===== config.mk =====
export PLATFORM = ihp-sg13g2
export DESIGN_NAME = ebus_pi_responder_flat
export DESIGN_NICKNAME = d
export VERILOG_FILES = /design/src/rtl/ebus_pi_responder_if.sv /design/src/rtl/ebus_pi_responder.sv /design/src/flat_wrapper.sv
export SDC_FILE = /design/constraint.sdc
export NUM_CORES = 1
export LEC_CHECK = 0
export BUFFER_PORTS_ARGS = -buffer_cell sg13g2_buf_4
export CAP_MARGIN = 20
export CORE_MARGIN = 20
export CORE_UTILIZATION = 45
export CTS_CLUSTER_DIAMETER = 120
export DETAILED_ROUTE_END_ITERATION = 10
export MAX_ROUTING_LAYER = Metal4
export PLACE_DENSITY = 0.8
export SLEW_MARGIN = 30
export SYNTH_ARGS = -nofsm -noshare
export SYNTH_HDL_FRONTEND = slang
export SYNTH_SLANG_ARGS = --single-unit

===== constraint.sdc =====
create_clock -name clk -period 1.2 [get_ports clk]
set_input_delay 0.12 -clock clk [delete_from_list [all_inputs] [get_ports clk]]
set_output_delay 0.12 -clock clk [all_outputs]
set_load 0.03 [all_outputs]

===== src/rtl/ebus_pi_responder_if.sv =====
// EBUS signal bundle between the PI controller (master) and a device-side
// interrupt responder (slave). Bit vectors use EBUS numbering, bit 0 = MSB.
interface ebus_pi_responder_if;
  logic [2:0]  ebus_func;
  logic [0:6]  ebus_cs;
  logic        ebus_demand;
  logic [0:35] ebus_data_in;
  logic [0:7]  ebus_pi;
  logic [0:35] ebus_data_out;
  logic        ebus_driving;
  logic        ebus_xfer;

  modport master (
    output ebus_func, ebus_cs, ebus_demand, ebus_data_in,
    input  ebus_pi, ebus_data_out, ebus_driving, ebus_xfer
  );

  modport slave (
    input  ebus_func, ebus_cs, ebus_demand, ebus_data_in,
    output ebus_pi, ebus_data_out, ebus_driving, ebus_xfer
  );
endinterface


===== src/rtl/ebus_pi_responder.sv =====
// EBUS device-side interrupt responder: holds a request at the PIA level,
// answers PI-serve with its physical-number bit and supplies the function word.
module ebus_pi_responder #(
  parameter logic [3:0]  PHY_NUM     = 4'd5,
  parameter logic [2:0]  FUNC_SERVE  = 3'd1,
  parameter logic [2:0]  FUNC_VECTOR = 3'd2,
  parameter int unsigned XFER_DLY    = 2
) (
  input  logic                  clk,
  input  logic                  RESET,
  input  logic                  cono_pia_we,
  input  logic [2:0]            cono_pia,
  input  logic                  irq_set,
  input  logic                  irq_clr,
  input  logic [2:0]            fw_func,
  input  logic [17:0]           fw_addr,
  ebus_pi_responder_if.slave    bus,
  output logic                  pending,
  output logic [2:0]            pia,
  output logic                  busy
);

  typedef enum logic [1:0] {IDLE, SERVE, VWAIT, VXFER} state_t;

  state_t      state_q, state_d;
  logic [3:0]  cnt_q;
  logic [2:0]  fw_func_q;
  logic [17:0] fw_addr_q;
  logic        start_lock;
  logic        arm, phy_match, vec_load, vec_done;

  assign arm       = bus.ebus_demand & ~start_lock & pending & (pia != 3'd0)
                     & (bus.ebus_cs[0:2] == pia);
  assign phy_match = (bus.ebus_data_in[7:10] == PHY_NUM);
  assign vec_load  = (state_q == IDLE) & (state_d == VWAIT);
  assign vec_done  = (state_q == VXFER) & ~bus.ebus_demand;

  always_comb begin
    state_d = state_q;
    unique case (state_q)
      IDLE: begin
        if (arm && bus.ebus_func == FUNC_SERVE)
          state_d = SERVE;
        else if (arm && bus.ebus_func == FUNC_VECTOR && phy_match)
          state_d = VWAIT;
      end
      SERVE: if (!bus.ebus_demand) state_d = IDLE;
      VWAIT: begin
        if (!bus.ebus_demand)   state_d = IDLE;
        else if (cnt_q == 4'd0) state_d = VXFER;
      end
      VXFER: if (!bus.ebus_demand) state_d = IDLE;
      default: state_d = IDLE;
    endcase
  end

  always_ff @(posedge clk) begin
    if (RESET) begin
      state_q    <= IDLE;
      cnt_q      <= '0;
      fw_func_q  <= '0;
      fw_addr_q  <= '0;
      start_lock <= 1'b0;
      pending    <= 1'b0;
      pia        <= '0;
    end else begin
      state_q <= state_d;
      if (vec_load) begin
        cnt_q     <= 4'(XFER_DLY - 1);
        fw_func_q <= fw_func;
        fw_addr_q <= fw_addr;
      end else if (state_q == VWAIT && cnt_q != 4'd0) begin
        cnt_q <= cnt_q - 4'd1;
      end
      // Once a cycle has been taken, a demand that is still held must drop
      // before another start can be recognised.
      start_lock <= bus.ebus_demand & (start_lock | (state_q != IDLE));
      if (irq_set)                  pending <= 1'b1;
      else if (irq_clr || vec_done) pending <= 1'b0;
      if (cono_pia_we) pia <= cono_pia;
    end
  end

  // Bus outputs decode only from the state and latch registers.
  always_comb begin
    bus.ebus_data_out = '0;
    bus.ebus_driving  = 1'b0;
    bus.ebus_xfer     = 1'b0;
    unique case (state_q)
      SERVE: begin
        bus.ebus_driving           = 1'b1;
        bus.ebus_data_out[PHY_NUM] = 1'b1;
      end
      VXFER: begin
        bus.ebus_driving        = 1'b1;
        bus.ebus_xfer           = 1'b1;
        bus.ebus_data_out[3:5]  = fw_func_q;
        bus.ebus_data_out[18:35] = fw_addr_q;
      end
      default: ;
    endcase
  end

  always_comb begin
    bus.ebus_pi = '0;
    for (int unsigned n = 1; n < 8; n++)
      bus.ebus_pi[n] = pending & (pia == 3'(n));
  end

  assign busy = (state_q != IDLE);

endmodule


===== src/flat_wrapper.sv =====
// flat-port wrapper written by rule: the top's interface ports become plain ports
module ebus_pi_responder_flat 
#(
  parameter logic [3:0]  PHY_NUM     = 4'd5,
  parameter logic [2:0]  FUNC_SERVE  = 3'd1,
  parameter logic [2:0]  FUNC_VECTOR = 3'd2,
  parameter int unsigned XFER_DLY    = 2
)
  (clk, RESET, cono_pia_we, cono_pia, irq_set, irq_clr, fw_func, fw_addr, pending, pia, busy, bus_ebus_func, bus_ebus_cs, bus_ebus_demand, bus_ebus_data_in, bus_ebus_pi, bus_ebus_data_out, bus_ebus_driving, bus_ebus_xfer);
  ebus_pi_responder_if bus_i ();
  input  logic clk;
  input  logic RESET;
  input  logic cono_pia_we;
  input  logic [2:0] cono_pia;
  input  logic irq_set;
  input  logic irq_clr;
  input  logic [2:0] fw_func;
  input  logic [17:0] fw_addr;
  output logic pending;
  output logic [2:0] pia;
  output logic busy;
  input wire logic [$bits(bus_i.ebus_func)-1:0] bus_ebus_func;
  input wire logic [$bits(bus_i.ebus_cs)-1:0] bus_ebus_cs;
  input wire logic [$bits(bus_i.ebus_demand)-1:0] bus_ebus_demand;
  input wire logic [$bits(bus_i.ebus_data_in)-1:0] bus_ebus_data_in;
  output wire logic [$bits(bus_i.ebus_pi)-1:0] bus_ebus_pi;
  output wire logic [$bits(bus_i.ebus_data_out)-1:0] bus_ebus_data_out;
  output wire logic [$bits(bus_i.ebus_driving)-1:0] bus_ebus_driving;
  output wire logic [$bits(bus_i.ebus_xfer)-1:0] bus_ebus_xfer;
  assign bus_i.ebus_func = bus_ebus_func;
  assign bus_i.ebus_cs = bus_ebus_cs;
  assign bus_i.ebus_demand = bus_ebus_demand;
  assign bus_i.ebus_data_in = bus_ebus_data_in;
  assign bus_ebus_pi = bus_i.ebus_pi;
  assign bus_ebus_data_out = bus_i.ebus_data_out;
  assign bus_ebus_driving = bus_i.ebus_driving;
  assign bus_ebus_xfer = bus_i.ebus_xfer;
  ebus_pi_responder #(.PHY_NUM(PHY_NUM), .FUNC_SERVE(FUNC_SERVE), .FUNC_VECTOR(FUNC_VECTOR), .XFER_DLY(XFER_DLY)) u_core (.clk(clk), .RESET(RESET), .cono_pia_we(cono_pia_we), .cono_pia(cono_pia), .irq_set(irq_set), .irq_clr(irq_clr), .fw_func(fw_func), .fw_addr(fw_addr), .bus(bus_i), .pending(pending), .pia(pia), .busy(busy));
endmodule

==> impl_metrics.csv <==
group,metric,value,unit
status,outcome,"complete, no violations",
timing,min_period_over_period,0.948,
setup_path,worstSetupStartpointType,"register",
worst_hold_path,whs_path_depth,2,
clocking,cts_tree,"done",
synthesis,yosysMostFrequentCell,"nor2b_1",
synthesis,synthDistinctLibCells,26,
synthesis,synthTopCellsByArea,"dfrbpq_1, nor2b_1, mux2_1",
global_route,grt_pass1_vias,1695,
setup_path,cp_slowest_cell,"dfrbpq_1",
power,p_comb_frac,0.092,
timing,slew_viol_final,0,
timing,drv_fanout,0,
setup_path,cpMostUsedCell,"buf_8",
timing,tightest_slew,0.317,ns
power,cellLeakagePower,174,nW
worst_hold_path,hold_class,"in -> reg",
timing,clock_skew,0.00458,ns
global_route,grt_overflow,0,
timing,fin_crit,1.14,ns
setup_path,worstRegToRegCells,6,
synthesis,syn_area_per_cell,16.3,um^2
cells_and_area,fin_area,5060,um^2
power,p_int,1.89,mW
power,swShare,0.167,
route,dr.pass1.iters,3,
route,routedWlPerCell,21.9,um
route,vias_per_cell,4.58,
timing,setup_slack,0.0630,ns
setup_path,cp_num_buf_inv,2,
power,clockPowerShare,0.269,
power,p_total,2.27,mW
place,port_buffers,74,
clocking,cts_made_buffers,9,
global_route,grt_max_degree,9,
setup_path,path_cells,"xor2_1 -> nor4_2 -> and4_1 -> buf_8 -> buf_8 -> mux2_2",
route,ant_nets,0,
global_route,grt_first_pass_wirelength,11300,um
floorplan,die_w,128,um
synthesis,synthFlopType,"dfrbpq_1",
route,wl_metal2,4790,um
setup_path,arrival,1.24,ns
power,peakVddDrop,2380,uV
floorplan,num_rows,22,
power,powerDensity,449,nW/um^2
synthesis,synthTopCellsByCount,"nor2b_1, dfrbpq_1, buf_1, and2_1, mux2_1",
synthesis,ys_ff_latch,32,
route,top_layer,"Metal4",
synthesis,yosys_warnings,1,
clocking,worstSkewPairLatency,0.22,ns
synthesis,ys_seq_area_frac,0.453,
setup_path,path_class,"reg -> reg",
route,drc,0,
clocking,htree_levels,3,
setup_path,worstPathMaxFanout,7,
cells_and_area,regArea,1570,um^2
route,wl_metal3,2680,um
floorplan,die-height,128,um
floorplan,io_pins,127,
timing,hold_viol,0,
clocking,clock-sinks,32,
route,vias,1565,
cells_and_area,drive_gt1_frac,0.301,
route,drt_iter0_markers,101,
global_route,grt_usage,0.0919,
timing,setup_tns,0,ns
power,pwr-share-seq,0.639,
cells_and_area,utilization,0.696,
power,net-switching-power,0.380,mW
floorplan,initial_core_util,0.477,
synthesis,synth_top_area_cell,"dfrbpq_1",
timing,grt_setup_unrepaired,"no",
cells_and_area,area_growth,46.0,%
floorplan,core,7260,um^2
run,cap_violations,0,
setup_path,critical-path-top-delay-family,"simple AND/OR/NAND/NOR gates",
cells_and_area,layout.nets,413,
synthesis,postSynthCellCount,212,
setup_path,critPathRequiredTime,1.30,ns
clocking,path_clk_slew,0.04,ns
route,wl_metal4,23,um
global_route,antenna_found_initial,0,
timing,relSlewSlack,0.874,
synthesis,synth_area,3460,um^2
cells_and_area,fill_cells,372,
cells_and_area,multi_input_area,1580,um^2
place,placedCellCount,324,
synthesis,synth_top_area_share,0.453,
clocking,cts-root-buf,"buf_4",
place,hpwl,6220,um
floorplan,die_area,16300,um^2
route,wl,7500,um
setup_path,max_stage_delay,0.20,ns
cells_and_area,instances_no_fill,342,
floorplan,taps,0,
timing,setup_viol,0,
timing,whs,0.0593,ns
setup_path,endpoint_kind,"register",
place,place_congestion,0.635,
setup_path,crit_cells,6,
cells_and_area,diodes,0,
timing,fmax,880,MHz
place,placed_cell_area,4840,um^2
place,pre_cts_ws,0.0668,ns
clocking,cts_buffer_depth,2,
## flip-flops by register name (all words and copies together) (netlist names)
register           flops
u_core.cnt_q           4
u_core.fw_addr_q      18
u_core.fw_func_q       3
u_core.pending         1
u_core.pia             3
u_core.start_lock      1
u_core.state_q         2
## worst register-to-register path, delay by kind of cell, from the launching register on
family / cells / stage delay, ns
and+or+nand+nor: 2 / 0.33
DFF: 1 / 0.20
muxes: 1 / 0.17
xor gates and xnor gates: 1 / 0.13
buffers and inverters: 2 / 0.18
## layout make-up
| class | instances | area share |
|---|---|---|
| Timing Repair Buffer | 96 | 0.271 |
| Multi-Input combinational cell | 148 | 0.312 |
| Tie cell | 48 | 0.0689 |
| Sequential cell | 32 | 0.310 |
| Inverter | 2 | 0.00215 |
| Clock buffer | 16 | 0.0359 |
## cells in the final DEF, fill, tap and decap left out
cell / netlist / layout
or3_1: 1 / 1
dfrbpq_2: 0 / 1
nor4_2: 2 / 2
nor4_1: 3 / 3
mux2_1: 17 / 17
nand4_1: 2 / 2
a21oi_1: 9 / 9
buf_1: 25 / 18
xor2_1: 2 / 2
mux2_2: 4 / 4
nand2b_1: 9 / 9
and4_1: 1 / 1
or2_2: 0 / 1
nand2_1: 9 / 9
buf_2: 0 / 3
and2_1: 22 / 21
dfrbpq_1: 32 / 31
buf_4: 0 / 83
nor2b_1: 46 / 46
and2_2: 0 / 1
tielo: 1 / 16
inv_1: 2 / 2
buf_8: 1 / 8
tiehi: 1 / 32
nor3_1: 5 / 5
nor2_1: 10 / 10
nand3b_1: 1 / 1
o21ai_1: 2 / 2
xnor2_1: 2 / 2
## what timing repair did
| item | 4_1_cts | 5_1_grt |
|---|---|---|
| hold buffers | 0 | 0 |
| setup buffers | 0 | 2 |
| endpoints found under the setup margin | 16 | 15 |
| resized for setup | 1 | 2 |
| pin swaps | 0 | 1 |
## routing by layer
metal,vias to the layer above,global-route usage
Metal1,903,-
Metal4,0,0
Metal5,-,-
Metal2,658,0.190
Metal3,4,0.0869
## logic make-up after synthesis
group	count (synthesis)	share of synthesized area
other	2	0.00419
buffers and inverters	30	0.0885
muxes	21	0.112
xor gates and xnor gates	4	0.0168
and+or+nand+nor	112	0.297
AOI/OAI and AO/OA	11	0.0288
DFF	32	0.453
## power groups by stage
stage / sequential [mW] / combinational (mW) / clock [mW]
after floorplan: 1.48 / 0.110 / 0
after CTS: 1.45 / 0.206 / 0.629
after global routing: 1.45 / 0.228 / 0.683
final: 1.45 / 0.209 / 0.610
after global placement: 1.47 / 0.202 / 0
after detailed placement: 1.47 / 0.205 / 0
## worst paths after layout
check | start | end | slack [ns]
worst max-delay path | u_core.pia[0]$_SDFFE_PP0P_ | u_core.fw_addr_q[11]$_SDFFE_PP0P_ | 0.06
worst min-delay path | RESET | u_core.cnt_q[2]$_SDFFE_PP0P_ | 0.06
worst max register to register | u_core.pia[0]$_SDFFE_PP0P_ | u_core.fw_addr_q[11]$_SDFFE_PP0P_ | 0.06
worst min register to register | u_core.cnt_q[3]$_SDFFE_PP0P_ | u_core.cnt_q[3]$_SDFFE_PP0P_ | 0.32
Note: power is estimated with default switching activity, not from simulation.
